<file path="config.mk">
export PLATFORM = asap7
export DESIGN_NAME = w5300_bus_arbiter
export DESIGN_NICKNAME = d
export VERILOG_FILES = /design/src/rtl/w5300_bus_arbiter_pkg.sv /design/src/rtl/w5300_rr_pick.sv /design/src/rtl/w5300_bus_arbiter.sv
export SDC_FILE = /design/constraint.sdc
export NUM_CORES = 1
export LEC_CHECK = 0
export BUFFER_PORTS_ARGS = -buffer_cell BUFx2_ASAP7_75t_R
export CAP_MARGIN = 20
export CORE_UTILIZATION = 52
export CORNER = TC
export DETAILED_ROUTE_END_ITERATION = 7
export GPL_TIMING_DRIVEN = 1
export HOLD_SLACK_MARGIN = 6.0
export PLACE_DENSITY = 0.83
export SLEW_MARGIN = 20
export SYNTH_ARGS = -nofsm -noshare
export SYNTH_HDL_FRONTEND = slang
export SYNTH_HIERARCHICAL = 1
export SYNTH_MINIMUM_KEEP_SIZE = 0
export SYNTH_SLANG_ARGS = --single-unit
</file>
<file path="constraint.sdc">
# times in ps, capacitances in fF
create_clock -name clk -period 385 [get_ports clk]
set_input_delay 19.25 -clock clk [delete_from_list [all_inputs] [get_ports clk]]
set_output_delay 19.25 -clock clk [all_outputs]
set_load 2 [all_outputs]
</file>
<file path="src/rtl/w5300_bus_arbiter_pkg.sv">
// Shared W5300 host-bus definitions: access field widths, the priority requester
// index and the arbiter state encoding.
package w5300_bus_arbiter_pkg;

  localparam int W5300_ADDR_W = 10;
  localparam int W5300_DATA_W = 16;
  localparam int REQ_IRQ      = 0;

  typedef enum logic [1:0] {
    IDLE  = 2'd0,
    ISSUE = 2'd1,
    WAIT  = 2'd2,
    DONE  = 2'd3
  } arb_state_t;

endpackage

</file>
<file path="src/rtl/w5300_rr_pick.sv">
// Combinational owner picker: the IRQ requester wins outright, otherwise
// round-robin over requesters 1..NUM_REQ-1 starting after last_rr.
module w5300_rr_pick
  import w5300_bus_arbiter_pkg::*;
#(
  parameter int NUM_REQ = 4,
  parameter int IDX_W   = 2
) (
  input  logic [NUM_REQ-1:0] req,
  input  logic [IDX_W-1:0]   last_rr,
  output logic [NUM_REQ-1:0] gnt
);

  localparam int unsigned N = NUM_REQ;

  logic [IDX_W:0] cand;
  logic           found;

  always_comb begin
    gnt   = '0;
    found = 1'b0;
    cand  = '0;
    if (req[REQ_IRQ]) begin
      gnt[REQ_IRQ] = 1'b1;
    end else begin
      // Candidates wrap within 1..N-1; last_rr = 0 (reset) starts the scan at 1.
      for (int unsigned o = 1; o < N; o++) begin
        cand = {1'b0, last_rr} + (IDX_W+1)'(o);
        if (cand >= (IDX_W+1)'(N)) cand = cand - (IDX_W+1)'(N - 1);
        if (!found && req[cand[IDX_W-1:0]]) begin
          gnt[cand[IDX_W-1:0]] = 1'b1;
          found                = 1'b1;
        end
      end
    end
  end

endmodule

</file>
<file path="src/rtl/w5300_bus_arbiter.sv">
// Arbiter in front of the single W5300 host-bus access engine: one register
// access at a time, IRQ requester on fixed priority, lockable ownership.
module w5300_bus_arbiter
  import w5300_bus_arbiter_pkg::*;
#(
  parameter int NUM_REQ = 4,
  parameter int TIMEOUT = 255
) (
  input  logic                                   clk,
  input  logic                                   rst_n,
  input  logic [NUM_REQ-1:0]                     req,
  input  logic [NUM_REQ-1:0]                     req_lock,
  input  logic [NUM_REQ*(W5300_ADDR_W+1)-1:0]    req_addr,
  input  logic [NUM_REQ*W5300_DATA_W-1:0]        req_wr_data,
  output logic [NUM_REQ-1:0]                     gnt,
  output logic [NUM_REQ-1:0]                     done,
  output logic                                   err,
  output logic [W5300_DATA_W-1:0]                rd_data,
  output logic                                   bus_start,
  output logic [W5300_ADDR_W:0]                  bus_addr,
  output logic [W5300_DATA_W-1:0]                bus_wr_data,
  input  logic                                   bus_done,
  input  logic [W5300_DATA_W-1:0]                bus_rd_data
);

  localparam int IDX_W = (NUM_REQ > 1) ? $clog2(NUM_REQ) : 1;
  localparam int ENT_W = W5300_ADDR_W + 1;
  localparam int CNT_W = (TIMEOUT > 1) ? $clog2(TIMEOUT + 1) : 1;

  arb_state_t              state_q, state_d;
  logic [NUM_REQ-1:0]      gnt_q, gnt_d;
  logic [IDX_W-1:0]        owner_q, owner_d;
  logic [IDX_W-1:0]        last_rr_q, last_rr_d;
  logic [CNT_W-1:0]        cnt_q, cnt_d;
  logic                    bus_start_q, bus_start_d;
  logic [ENT_W-1:0]        bus_addr_q, bus_addr_d;
  logic [W5300_DATA_W-1:0] bus_wr_data_q, bus_wr_data_d;
  logic [NUM_REQ-1:0]      done_q, done_d;
  logic                    err_q, err_d;
  logic [W5300_DATA_W-1:0] rd_data_q, rd_data_d;

  logic [NUM_REQ-1:0]      pick_gnt;
  logic [IDX_W-1:0]        pick_idx;
  logic [IDX_W-1:0]        sel;
  logic                    load;

  w5300_rr_pick #(
    .NUM_REQ (NUM_REQ),
    .IDX_W   (IDX_W)
  ) u_rr_pick (
    .req     (req),
    .last_rr (last_rr_q),
    .gnt     (pick_gnt)
  );

  always_comb begin
    pick_idx = '0;
    for (int unsigned i = 0; i < NUM_REQ; i++) begin
      if (pick_gnt[i]) pick_idx = IDX_W'(i);
    end
  end

  always_comb begin
    state_d       = state_q;
    gnt_d         = gnt_q;
    owner_d       = owner_q;
    last_rr_d     = last_rr_q;
    cnt_d         = cnt_q;
    bus_start_d   = 1'b0;
    bus_addr_d    = bus_addr_q;
    bus_wr_data_d = bus_wr_data_q;
    done_d        = '0;
    err_d         = 1'b0;
    rd_data_d     = rd_data_q;
    sel           = owner_q;
    load          = 1'b0;

    unique case (state_q)
      IDLE: begin
        if (gnt_q == '0) begin
          if (|req) begin
            gnt_d   = pick_gnt;
            owner_d = pick_idx;
            sel     = pick_idx;
            load    = 1'b1;
            state_d = ISSUE;
          end
        end else if (req[owner_q]) begin
          // Locked owner: issue straight from the hold so the next bus_start
          // lands two cycles after the previous done.
          load        = 1'b1;
          bus_start_d = 1'b1;
          cnt_d       = CNT_W'(TIMEOUT);
          state_d     = WAIT;
        end else if (!req_lock[owner_q]) begin
          gnt_d = '0;
        end
      end
      ISSUE: begin
        bus_start_d = 1'b1;
        cnt_d       = CNT_W'(TIMEOUT);
        state_d     = WAIT;
      end
      WAIT: begin
        if (bus_done) begin
          rd_data_d       = bus_rd_data;
          done_d[owner_q] = 1'b1;
          state_d         = DONE;
        end else if (cnt_q == '0) begin
          rd_data_d       = '0;
          done_d[owner_q] = 1'b1;
          err_d           = 1'b1;
          state_d         = DONE;
        end else begin
          cnt_d = cnt_q - 1'b1;
        end
      end
      DONE: begin
        if (!req_lock[owner_q]) begin
          gnt_d = '0;
          if (owner_q != IDX_W'(REQ_IRQ)) last_rr_d = owner_q;
        end
        state_d = IDLE;
      end
      default: state_d = IDLE;
    endcase

    if (load) begin
      bus_addr_d    = req_addr[int'(sel)*ENT_W +: ENT_W];
      bus_wr_data_d = req_wr_data[int'(sel)*W5300_DATA_W +: W5300_DATA_W];
    end
  end

  always_ff @(posedge clk or negedge rst_n) begin
    if (!rst_n) begin
      state_q       <= IDLE;
      gnt_q         <= '0;
      owner_q       <= '0;
      last_rr_q     <= '0;
      cnt_q         <= '0;
      bus_start_q   <= 1'b0;
      bus_addr_q    <= '0;
      bus_wr_data_q <= '0;
      done_q        <= '0;
      err_q         <= 1'b0;
      rd_data_q     <= '0;
    end else begin
      state_q       <= state_d;
      gnt_q         <= gnt_d;
      owner_q       <= owner_d;
      last_rr_q     <= last_rr_d;
      cnt_q         <= cnt_d;
      bus_start_q   <= bus_start_d;
      bus_addr_q    <= bus_addr_d;
      bus_wr_data_q <= bus_wr_data_d;
      done_q        <= done_d;
      err_q         <= err_d;
      rd_data_q     <= rd_data_d;
    end
  end

  assign gnt         = gnt_q;
  assign done        = done_q;
  assign err         = err_q;
  assign rd_data     = rd_data_q;
  assign bus_start   = bus_start_q;
  assign bus_addr    = bus_addr_q;
  assign bus_wr_data = bus_wr_data_q;

endmodule

</file>
==> impl_results.md, run 1 <==
- Gate Count Post-Synth: 467
- Final Skew: ~4.5 ps
- Placed Cells: 770
- DRT Wirelength: 1820 µm
- ANT cells: 0
- Drt drc: 0
- Largest net degree at the start of global routing: 56
- # setup viols final: 0
- Worst IR drop on VDD: 5580 µV
- Global-route wire length before repair: 2840 µm
- Share of cells above drive strength 1: 0.526
- Worst Hold Class: in2async
- Clock Sinks: 67
- Worst-path clk slew: ~23 ps
- Avg Inst Size Synth: 0.145 µm²
- Leakage power: a little over 60 nW
- Core ar.: 126 µm²
- Final slew viol count: 0
- Maximum buffer depth of the clock tree: 2
- Synth warnings: 33
- Clock power share: 0.092
- Worst Path Arrival: 434 ps
- Remaining Overflow, GRT: 0
- RePlAce Congestion: 0.583
- Drt first pass iters: 4
- # H-tree levels: 3
- FF-to-FF End: bus_addr[2]$_DFFE_PN0P_
- Pre-CTS WS: 24.3 ps
- Post-route setup TNS: 0 ps
- Worst endpoint required time: 442 ps
- Worst r2r path cells: 11
- Final hold slack: 0.125 ps
- Setup crit start kind: flop
- FP Rows: 41
- Total Die Area: 180 µm²
- Switching power: 0.000681 W
- Synth Cell Area: a little under 70 µm²
- Layout Nets: 925
- Slack of the worst reg-to-reg path: ~7.7 ps
- Final worst-path cycle share: 0.980
- Die height: 13.4 µm
- Fill cell count: 570
- Vias in the first global route: roughly 6000
- Crit Path Max Fanout: 54
- Final ANT Viol Nets: 0
- CTS tree: done
- Worst Max-Slew Pin Slew: between 200 and 250 ps
- Area of the multi-input gates: between 30 and 40 µm²
- Yosys reg bits: 67
- Area Growth Syn to Fin: 36.3%
- Max-cap viol count: 0
- Comb pwr share: 0.680
- Final Hold Viols: 0
- Starting DRT DRC Count: 237
- Status: finished, final reports clean
- R2r startpoint: last_rr_q[1]$_DFFE_PN0P_
- Synth cell types: 38
- Num CTS Buffers: 9
- Commonest non-fill, non-tap cells in the layout: 278 x BUFx2, 79 x INVx1, 67 x DFFASRHQNx1, 67 x TIEHIx1, 54 x AO221x1
- Int Pwr: a little over 0.0009 W
- Commonest non-fill, non-tap cell in the layout: BUFx2
- Register area: 25.4 µm²
- Initial Util: 0.540
- Seq pwr share: 0.228
- Crit path from: last_rr_q[1]$_DFFE_PN0P_
- Post-route worst setup slack: 7.70 ps
- Crit path kind: reg2reg
- Vias per std cell: between 7 and 8
- Horiz. Die Dim: 13.4 µm
- Ports: between 150 and 200
- Net Sw Frac: 0.423
- Worst-Skew Late Latency: 63 ps
- CTS root buf: BUFx4
- Worst slew margin: 0.310
- Post-Layout Cell Count: 876
- Period minus WS final: 377 ps
- Gr usage total: 0.122
- Unrepaired setup endpoints after global routing: false
- Fmax: ~2700 MHz
- Sequential share of the synthesized area: 0.375
- Vias: around 6300
- Power Density: 17400 mW/mm²
- IO buf count: 187
- Avg WL per Cell: 2.08 µm
- Worst Setup End Kind: flop
- HPWL after DPL: 1300 µm
==> final cells by class <==
class / instances / area share
sequential: 67 / 0.275
clock inverter: 3 / 0.00253
multi-input combinational: 270 / 0.373
tap: 82 / 0.0259
clock buffer: 12 / 0.0163
tie: 67 / 0.0317
timing repair buffer: 294 / 0.237
inverter: 81 / 0.0387
==> worst max-delay path, stage by stage, from the launching register on <==
cell         delay (ps)
DFFASRHQNx1          69
INVx2                21
NAND2x2              17
AO21x1               20
AND4x2               37
INVx1                16
AO21x1               30
BUFx6f               36
OA211x2              41
AO221x1              33
AO31x2               21
BUFx2                18
==> synth_stat cells <==
master        n  area, µm²
DFFASRHQNx1  67       25.4
INVx2         1     0.0583
BUFx3         5      0.437
OR2x2         4      0.350
OA31x2        1      0.219
OA211x2      33       3.85
AO221x1      54       7.87
AOI211x1      1      0.175
NAND2x1      11      0.962
AO32x1       18       2.10
AO21x1        8      0.700
OR4x2         1      0.117
OR5x1         1      0.117
NAND3x2       1      0.292
NOR3x1        1      0.160
OR3x2         1      0.102
AOI21x1       3      0.350
OAI22x1       4      0.583
AND5x2        1      0.292
OAI21x1       7      0.816
NOR2x1        5      0.437
OR3x1         5      0.437
BUFx6f        5      0.729
BUFx2        36       2.62
BUFx12f       2      0.525
TIEHIx1       1     0.0437
AO31x2       28       6.53
AND4x2        2      0.233
AND2x2        3      0.262
AO21x2        1      0.102
AO22x1        1      0.131
OA21x2       29       2.96
INVx1        80       3.50
OR4x1         4      0.408
AND4x1        3      0.306
NAND2x2       2      0.292
AND3x1       35       3.06
AND5x1        2      0.233
==> worst max path at each step <==
stage / endpoint / cells past startpoint
floorplan: bus_wr_data[15]$_DFFE_PN0P_ / 11
global placement: bus_wr_data[15]$_DFFE_PN0P_ / 10
detailed placement: bus_wr_data[6]$_DFFE_PN0P_ / 10
CTS: bus_wr_data[15]$_DFFE_PN0P_ / 11
global route: bus_addr[9]$_DFFE_PN0P_ / 10
finish: bus_addr[2]$_DFFE_PN0P_ / 11
==> layer usage <==
layer	GRT usage	routed length, µm	up-vias
M1	-	-	2326
M2	0.244	504	3145
M3	0.248	878	692
M4	0.0517	316	102
M5	0.0568	120	0
M6	0	0	0
M7	0	0	-
==> flip-flops by register name, summed over array words and instances, names as in the netlist <==
signal and cells:
rd_data 16, last_rr_q 2, bus_start 1, gnt 4
bus_addr 11, bus_wr_data 16, owner_q 2, done 4
err 1, cnt_q 8, state_q 2
==> power groups by stage <==
| stage | Sequential, W | Combinational [W] | Clock [W] |
|---|---|---|---|
| 2_1_floorplan | 0.000361 | 0.000867 | 0 |
| 3_3_place_gp | 0.000371 | 0.000979 | 0 |
| 3_5_place_dp | 0.000372 | 0.000992 | 0 |
| 4_1_cts | 0.000367 | 0.00108 | 0.000150 |
| 5_1_grt | 0.000372 | 0.00114 | 0.000157 |
| 6_report | 0.000367 | 0.00109 | 0.000149 |
==> cell families (layout without fill, tap and decap cells) <==
logic type	after synthesis	in the layout	synth area share
compound gates	188	188	0.389
buf+inv	129	390	0.116
simple gates	82	82	0.119
flops	67	67	0.375
other cells	1	67	0.000645
==> stage by stage <==
stage          area, µm²  utilization  power [W]
5_1_grt             92.4        0.736    0.00167
6_report            92.4        0.736    0.00161
4_1_cts             92.3        0.735    0.00160
3_5_place_dp        84.0        0.669    0.00136
3_3_place_gp        84.0        0.669    0.00135
2_1_floorplan       70.7            -    0.00123
==> timing repair <==
item / CTS / global route
hold endpoints to repair: 92 / 1
setup endpoints to repair: 0 / 26
hold buffers: 90 / 1
setup buffers: 0 / 0
gates resized for setup: 0 / 1
No activity file was read; power rests on OpenSTA's default activity.
==> inputs of run 2 (changes only) <==
- ABC_AREA: default -> 1
- CORE_UTILIZATION: 52 -> 53
==> impl_results.md, run 2 <==
- Status: complete, but fails checks
- Failing checks: setup timing
- Synth cell types: 33 (-13%)
- Post-Layout Cell Count: 1126 (+29%)
- Area Growth Syn to Fin: 45.3%
- Crit path cell chain: INVx2 > XOR2x1 > INVx2 > NAND2x2 > NAND2x2 > NOR2x2 > AOI21x1 > AOI21x1 > INVx2 > AO21x2 > NAND3x2 > NAND2x2 > BUFx6f > BUFx12f > AND2x4 > OAI21x1 > AOI21x1
- Area of the multi-input gates: 43.1 µm² (+25%)
- Remaining Overflow, GRT: 0 (unchanged)
- Int Pwr: 0.000898 W (-3.3%)
- FP Rows: 43 (+4.9%)
- CTS tree: done
- Worst Setup End Kind: flop
- Worst IR drop on VDD: 5330 µV (-4.5%)
- Commonest non-fill, non-tap cell in the layout: BUFx2
- Largest net degree at the start of global routing: 55 (-1.8%)
- Post-route worst setup slack: -20.6 ps (-28.3 ps)
- Leakage power: 85.2 nW (+38%)
- Clock power share: 0.079 (-0.013)
- Pre-CTS WS: -32.4 ps (-56.8 ps)
- Placed cell areas: 94.7 µm² (+13%)
- R2r startpoint: last_rr_q[0]$_DFFE_PN0P_
- Drt first pass iters: 4 (unchanged)
- Synth Cell Area: 75.8 µm² (+12%)
- Starting DRT DRC Count: 203 (-14%)
- Net Sw Frac: 0.479 (+0.0555)
- Crit path from: last_rr_q[0]$_DFFE_PN0P_
- RePlAce Congestion: 0.579 (-0.60%)
- Switching power: 0.000825 W (+21%)
- Final worst-path cycle share: 1.05 (+0.0735)
- Crit path kind: reg2reg
- Worst slew margin: 0.515 (+0.205)
- DRT M2 WL: 618 µm (+23%)
- Vias per std cell: 6.41 (-10%)
- Unrepaired setup endpoints after global routing: true
- Simple-Gate Fraction of Synth Area: 0.276 (+0.157)
- Vias: 7223 (+15%)
- Core ar.: 138 µm² (+9.9%)
- HP Start: req_wr_data[35]
- Adder-Cell Fraction of Synth Area: 0 (unchanged)
- Critical path's top delay family: simple AND/OR/NAND/NOR gates
- Horiz. Die Dim: 14.0 µm (+4.0%)
- WP buf/inv: 5 (+1)
- Worst Path Arrival: 463 ps (+29 ps)
- Slowest stage delay, CP: 68 ps (about the same)
- Share of cells above drive strength 1: 0.470 (-0.0563)
- Register area: 25.4 µm² (unchanged)
- Worst endpoint required time: 442 ps (about the same)
- Final ANT Viol Nets: 0 (unchanged)
- Combinational family with the most area after synthesis: simple AND/OR/NAND/NOR gates
- Maximum buffer depth of the clock tree: 2 (unchanged)
- Max-cap viol count: 0 (unchanged)
- Placed Cells: 956 (+24%)
- Critical-path top delay cell: DFFASRHQNx1
- Fmax: 2470 MHz (-7.0%)
- Clock Sinks: 67 (unchanged)
- Total Die Area: 195 µm² (+8.2%)
- Sequential share of the synthesized area: 0.335 (-0.0396)
- Yosys reg bits: 67 (unchanged)
- Crit Path Max Fanout: 5 (-91%)
- Worst Max-Slew Pin Slew: 155 ps (-65.5 ps)
- Gr usage total: 0.135 (+0.0129)
- HPWL after DPL: 1410 µm (+8.7%)
- Ys async rst share: 1.00 (unchanged)
- Avg Inst Size Synth: 0.121 µm² (-16%)
- # setup viols final: 27 (+27)
- Layout Nets: 1170 (+26%)
- Worst-path clk slew: 24 ps (about the same)
- Ports: 188 (unchanged)
- Power Density: 15600 mW/mm² (-10%)
- Drt drc: 0 (unchanged)
- DRT Wirelength: 2170 µm (+19%)
- Period minus WS final: 406 ps (+28.3 ps)
- Avg WL per Cell: 1.93 µm (-7.3%)
- # H-tree levels: 3 (unchanged)
- Worst-Skew Late Latency: 63 ps (about the same)
- Worst Hold Class: in2reg
- CTS root buf: BUFx4
- Synth top area share: 0.335 (-0.0396)
- Global-route wire length before repair: 3380 µm (+19%)
- Final slew viol count: 0 (unchanged)
- Top Layer Used: M7
- Final Skew: 3.80 ps (-0.731 ps)
- M4 routed wirelength: 250 µm (-21%)
- Final Hold Viols: 0 (unchanged)
- Initial Util: 0.549 (+0.00953)
- Comb pwr share: 0.688 (+0.008)
- XOR/XNOR Fraction of Synth Area: 0.00654 (+0.00654)
- Commonest non-fill, non-tap cells in the layout: 333 x BUFx2, 103 x INVx1, 91 x AOI21x1, 67 x DFFASRHQNx1, 67 x TIEHIx1
- Gate Count Post-Synth: 625 (+34%)
- Die height: 14.0 µm (+4.0%)
- Compound-Gate Fraction of Synth Area: 0.269 (-0.120)
- Count leader, synth: INVx1
- ANT cells: 0 (unchanged)
- Commonest cells in the synthesized netlist: 106 x INVx1, 91 x AOI21x1, 67 x DFFASRHQNx1
- Setup crit start kind: flop
- Fill cell count: 612 (+7.4%)
- Ys flop type: DFFASRHQNx1
- IO buf count: 187 (unchanged)
- Cell taking the most area after synthesis: DFFASRHQNx1
- Synth area leaders: DFFASRHQNx1 34%, AOI21x1 14%, OAI21x1 8.5%, AND2x2 7.0%, INVx1 6.1%
- Final hold slack: 8.56 ps (+8.44 ps)
- Num CTS Buffers: 9 (unchanged)
- Seq pwr share: 0.233 (+0.005)
- M3 routed WL: 1130 µm (+29%)
- Vias in the first global route: 7286 (+22%)
- Synth warnings: 33 (unchanged)
- Final instance area: 110 µm² (+19%)
[run 2: path summary, 6_finish.rpt]
path                                              end  slack, ps  cells after the start
max                          bus_addr[10]$_DFFE_PN0P_        -21                     17
min                        bus_wr_data[3]$_DFFE_PN0P_          9                      5
max reg2reg                  bus_addr[10]$_DFFE_PN0P_        -21                     17
min reg2reg                      cnt_q[2]$_DFFE_PN0P_         67                      1
max in group asynchronous          gnt[1]$_DFFE_PN0P_        315                      4
min in group asynchronous  bus_wr_data[8]$_DFFE_PN0P_         18                      4
[run 2: timing repair]
item	in CTS	in global routing
endpoints found under the hold margin	77	1
setup buffers	3	1
hold buffers	144	1
pin swaps	8	24
cloned	4	1
resized for setup	24	22
setup endpoints to repair	27	27
[run 2: layer usage]
metal / global-route usage / vias up
M7: 0 / -
M6: 0 / 2
M5: 0.0662 / 2
M4: 0.0459 / 144
M3: 0.293 / 590
M2: 0.252 / 3752
M1: - / 2733
[run 2: area by class of cell]
class                      count  share of cell area
tie                           67              0.0266
tap                           86              0.0228
clock buffer                   9             0.00835
timing repair inverter         1             0.00291
multi-input combinational    405               0.391
timing repair buffer         369               0.263
clock inverter                 7             0.00583
inverter                     115              0.0484
sequential                    67               0.231
[run 2: worst register-to-register path: cells and delay by family (launching register included)]
| family | cells | stage delay [ps] |
|---|---|---|
| compound gates | 5 | 86 |
| xor+xnor | 1 | 34 |
| buf+inv | 5 | 103 |
| flops | 1 | 68 |
| simple gates | 6 | 110 |
[run 2: per-stage QoR]
stage	util	setup TNS, ps	total power (W)
floorplan	-	-438	0.00128
global placement	0.686	-482	0.00145
detailed placement	0.686	-742	0.00147
CTS	0.786	-173	0.00168
global route	0.798	-828	0.00178
finish	0.798	-450	0.00172
[run 2: logic make-up after synthesis]
family          after synthesis
other cells                   1
simple gates                223
xor+xnor                      3
compound gates              179
flops                        67
buf+inv                     152
[run 2: power groups by stage]
stage / registers, W / logic (W) / clock network (W)
floorplan: 0.000394 / 0.000882 / 0
global placement: 0.000402 / 0.00105 / 0
detailed placement: 0.000406 / 0.00107 / 0
CTS: 0.000400 / 0.00114 / 0.000136
global route: 0.000407 / 0.00123 / 0.000143
finish: 0.000402 / 0.00119 / 0.000136
==> inputs of run 3 (changes only) <==
- CORE_UTILIZATION: 53 -> 40
- PLACE_DENSITY: 0.83 -> 0.66
- SETUP_SLACK_MARGIN: default -> 30.0
==> impl_results.md, run 3 (synthesized netlist as in run 2, its figures left out) <==
- Status: complete, but fails checks
- Failing checks: setup timing
- Post-Layout Cell Count: 1144 (+1.6%)
- Clock Sinks: 67 (unchanged)
- Worst-path clk slew: 25 ps (about the same)
- Period minus WS final: 399 ps (-6.56 ps)
- Worst Hold Class: in2reg
- Worst slew margin: 0.493 (-0.0225)
- CTS tree: done
- Remaining Overflow, GRT: 0 (unchanged)
- Vias in the first global route: 6632 (-9.0%)
- Final worst-path cycle share: 1.04 (-0.0170)
- RePlAce Congestion: 0.553 (-4.4%)
- Worst-Skew Late Latency: 64 ps (about the same)
- Final ANT Viol Nets: 0 (unchanged)
- Register area: 25.4 µm² (unchanged)
- Crit path kind: reg2reg
- Worst r2r path cells: 16 (-1)
- Vias: 6877 (-4.8%)
- Post-route worst setup slack: -14.1 ps (+6.56 ps)
- ANT cells: 0 (unchanged)
- M3 routed WL: 886 µm (-22%)
- Layout Nets: 1174 (+0.34%)
- R2r startpoint: last_rr_q[0]$_DFFE_PN0P_
- Core ar.: 185 µm² (+34%)
- Final hold slack: 8.76 ps (+0.195 ps)
- Total Die Area: 248 µm² (+28%)
- Worst Setup End Kind: flop
- Largest net degree at the start of global routing: 57 (+3.6%)
- Worst IR drop on VDD: 6290 µV (+18%)
- Worst endpoint required time: 430 ps (-12 ps)
- DRT Wirelength: 1950 µm (-10%)
- M4 routed wirelength: 240 µm (-4.0%)
- Switching power: 0.000777 W (-5.7%)
- Share of cells above drive strength 1: 0.471 (+0.00107)
- FP Rows: 50 (+16%)
- HPWL after DPL: 1390 µm (-1.6%)
- Die height: 15.8 µm (+13%)
- Crit Path Max Fanout: 21 (+16)
- Drt first pass iters: 3 (-1)
- Max-cap viol count: 0 (unchanged)
- Total Power Consumption: 0.00165 W (-4.0%)
- Avg WL per Cell: 1.70 µm (-12%)
- Starting DRT DRC Count: 104 (-49%)
- # H-tree levels: 3 (unchanged)
- Ports: 188 (unchanged)
- Leakage power: 82.4 nW (-3.3%)
- Slack of the worst reg-to-reg path: -14 ps (+7 ps)
- Commonest non-fill, non-tap cells in the layout: 340 x BUFx2, 103 x INVx1, 91 x AOI21x1, 67 x DFFASRHQNx1, 67 x TIEHIx1
- Horiz. Die Dim: 15.8 µm (+13%)
- Area of the multi-input gates: 42.0 µm² (-2.5%)
- Final Hold Viols: 0 (unchanged)
- Power Density: 15200 mW/mm² (-3.1%)
- Unrepaired setup endpoints after global routing: true
- # setup viols final: 27 (unchanged)
- Placed Cells: 973 (+1.8%)
- IO buf count: 187 (unchanged)
- Initial Util: 0.409 (-0.140)
- Num CTS Buffers: 9 (unchanged)
- Seq pwr share: 0.241 (+0.008)
- Vias per std cell: 6.01 (-6.3%)
- Fill cell count: 1002 (+64%)
- FF-to-FF End: bus_wr_data[6]$_DFFE_PN0P_
- Comb pwr share: 0.679 (-0.009)
- HP Start: req_addr[4]
- Worst Path Arrival: 444 ps (-19 ps)
- Area Growth Syn to Fin: 43.9%
- CTS root buf: BUFx4
- Maximum buffer depth of the clock tree: 2 (unchanged)
- Clock power share: 0.080 (about the same)
- Drt drc: 0 (unchanged)
- Setup crit start kind: flop
- End of the critical path: bus_wr_data[6]$_DFFE_PN0P_
- Fmax: 2510 MHz (+1.6%)
- Gr usage total: 0.0973 (-0.0375)
- Crit path from: last_rr_q[0]$_DFFE_PN0P_
- Global-route wire length before repair: 3150 µm (-7.1%)
- Worst Max-Slew Pin Slew: 162 ps (+7.20 ps)
- Final slew viol count: 0 (unchanged)
- Commonest non-fill, non-tap cell in the layout: BUFx2
- DRT M2 WL: 703 µm (+14%)
- Net Sw Frac: 0.470 (-0.00844)
- Int Pwr: 0.000876 W (-2.5%)
- Final Skew: 4.58 ps (+0.783 ps)
## run 3: changes by cell type in the layout (fill, tap and decap cells not counted), sizes merged
cell / delta
BUF: +6
CKINVDC: -1
INV: -1
## run 3: through the flow
stage                     utilization  instance area, µm²  worst slack [ps]  setup TNS, ps
final                           0.589                 109             -14.1           -259
after detailed placement        0.516                95.5             -24.9           -564
after CTS                       0.586                 108             -4.84          -81.2
after global placement          0.516                95.5             -18.2           -401
after floorplan                     -                78.8             -17.0           -438
after global routing            0.589                 109             -30.8           -728
## run 3: cell type report
| cell class | count | area share |
|---|---|---|
| Multi-Input combinational cell | 405 | 0.385 |
| Timing Repair Buffer | 374 | 0.266 |
| Sequential cell | 67 | 0.233 |
| Inverter | 115 | 0.0483 |
| Tie cell | 67 | 0.0269 |
| Tap cell | 100 | 0.0267 |
| Clock buffer | 10 | 0.00909 |
| Clock inverter | 6 | 0.00455 |
## run 3: critical path, cell delays in order, from the launching register on
cell and delay, ps:
DFFASRHQNx1 67, INVx2 25, XOR2x1 31, INVx2 14
NAND2x2 17, NAND2x2 12, NOR2x2 14, AOI21x1 12
AOI21x1 14, INVx2 10, AO21x2 27, NAND3x2 29
BUFx8 41, AOI21x1 15, NOR2x1 15, AOI21x1 12
AOI21x1 16
## run 3: per-layer routing
metal | track usage | share of wire | vias to the layer above
M7 | 0 | 0 | -
M6 | 0 | 0 | 0
M5 | 0.0377 | 0.061 | 0
M4 | 0.0415 | 0.12 | 111
M3 | 0.184 | 0.45 | 466
M2 | 0.215 | 0.36 | 3559
M1 | - | - | 2741
## run 3: how the worst min path moves through the flow
stage	end	cells after the start	slack, ps
floorplan	bus_addr[0]$_DFFE_PN0P_	0	-2
global placement	done[3]$_DFF_PN0_	1	25
detailed placement	done[3]$_DFF_PN0_	1	26
CTS	bus_addr[4]$_DFFE_PN0P_	5	6
global route	bus_addr[2]$_DFFE_PN0P_	5	6
finish	bus_addr[4]$_DFFE_PN0P_	6	9
## run 3: what timing repair did
| action | 4_1_cts | 5_1_grt |
|---|---|---|
| resized for setup | 6 | 7 |
| hold endpoints to repair | 56 | 1 |
| cloned | 0 | 1 |
| pin swaps | 2 | 3 |
| hold buffers | 151 | 1 |
| setup endpoints to repair | 28 | 28 |
| setup buffers | 2 | 0 |
## run 3: power groups by stage
stage	registers [W]	logic, W	clock network, W
floorplan	0.000394	0.000882	0
global placement	0.000404	0.00107	0
detailed placement	0.000405	0.00108	0
CTS	0.000399	0.00112	0.000134
global route	0.000405	0.00118	0.000141
finish	0.000399	0.00112	0.000132
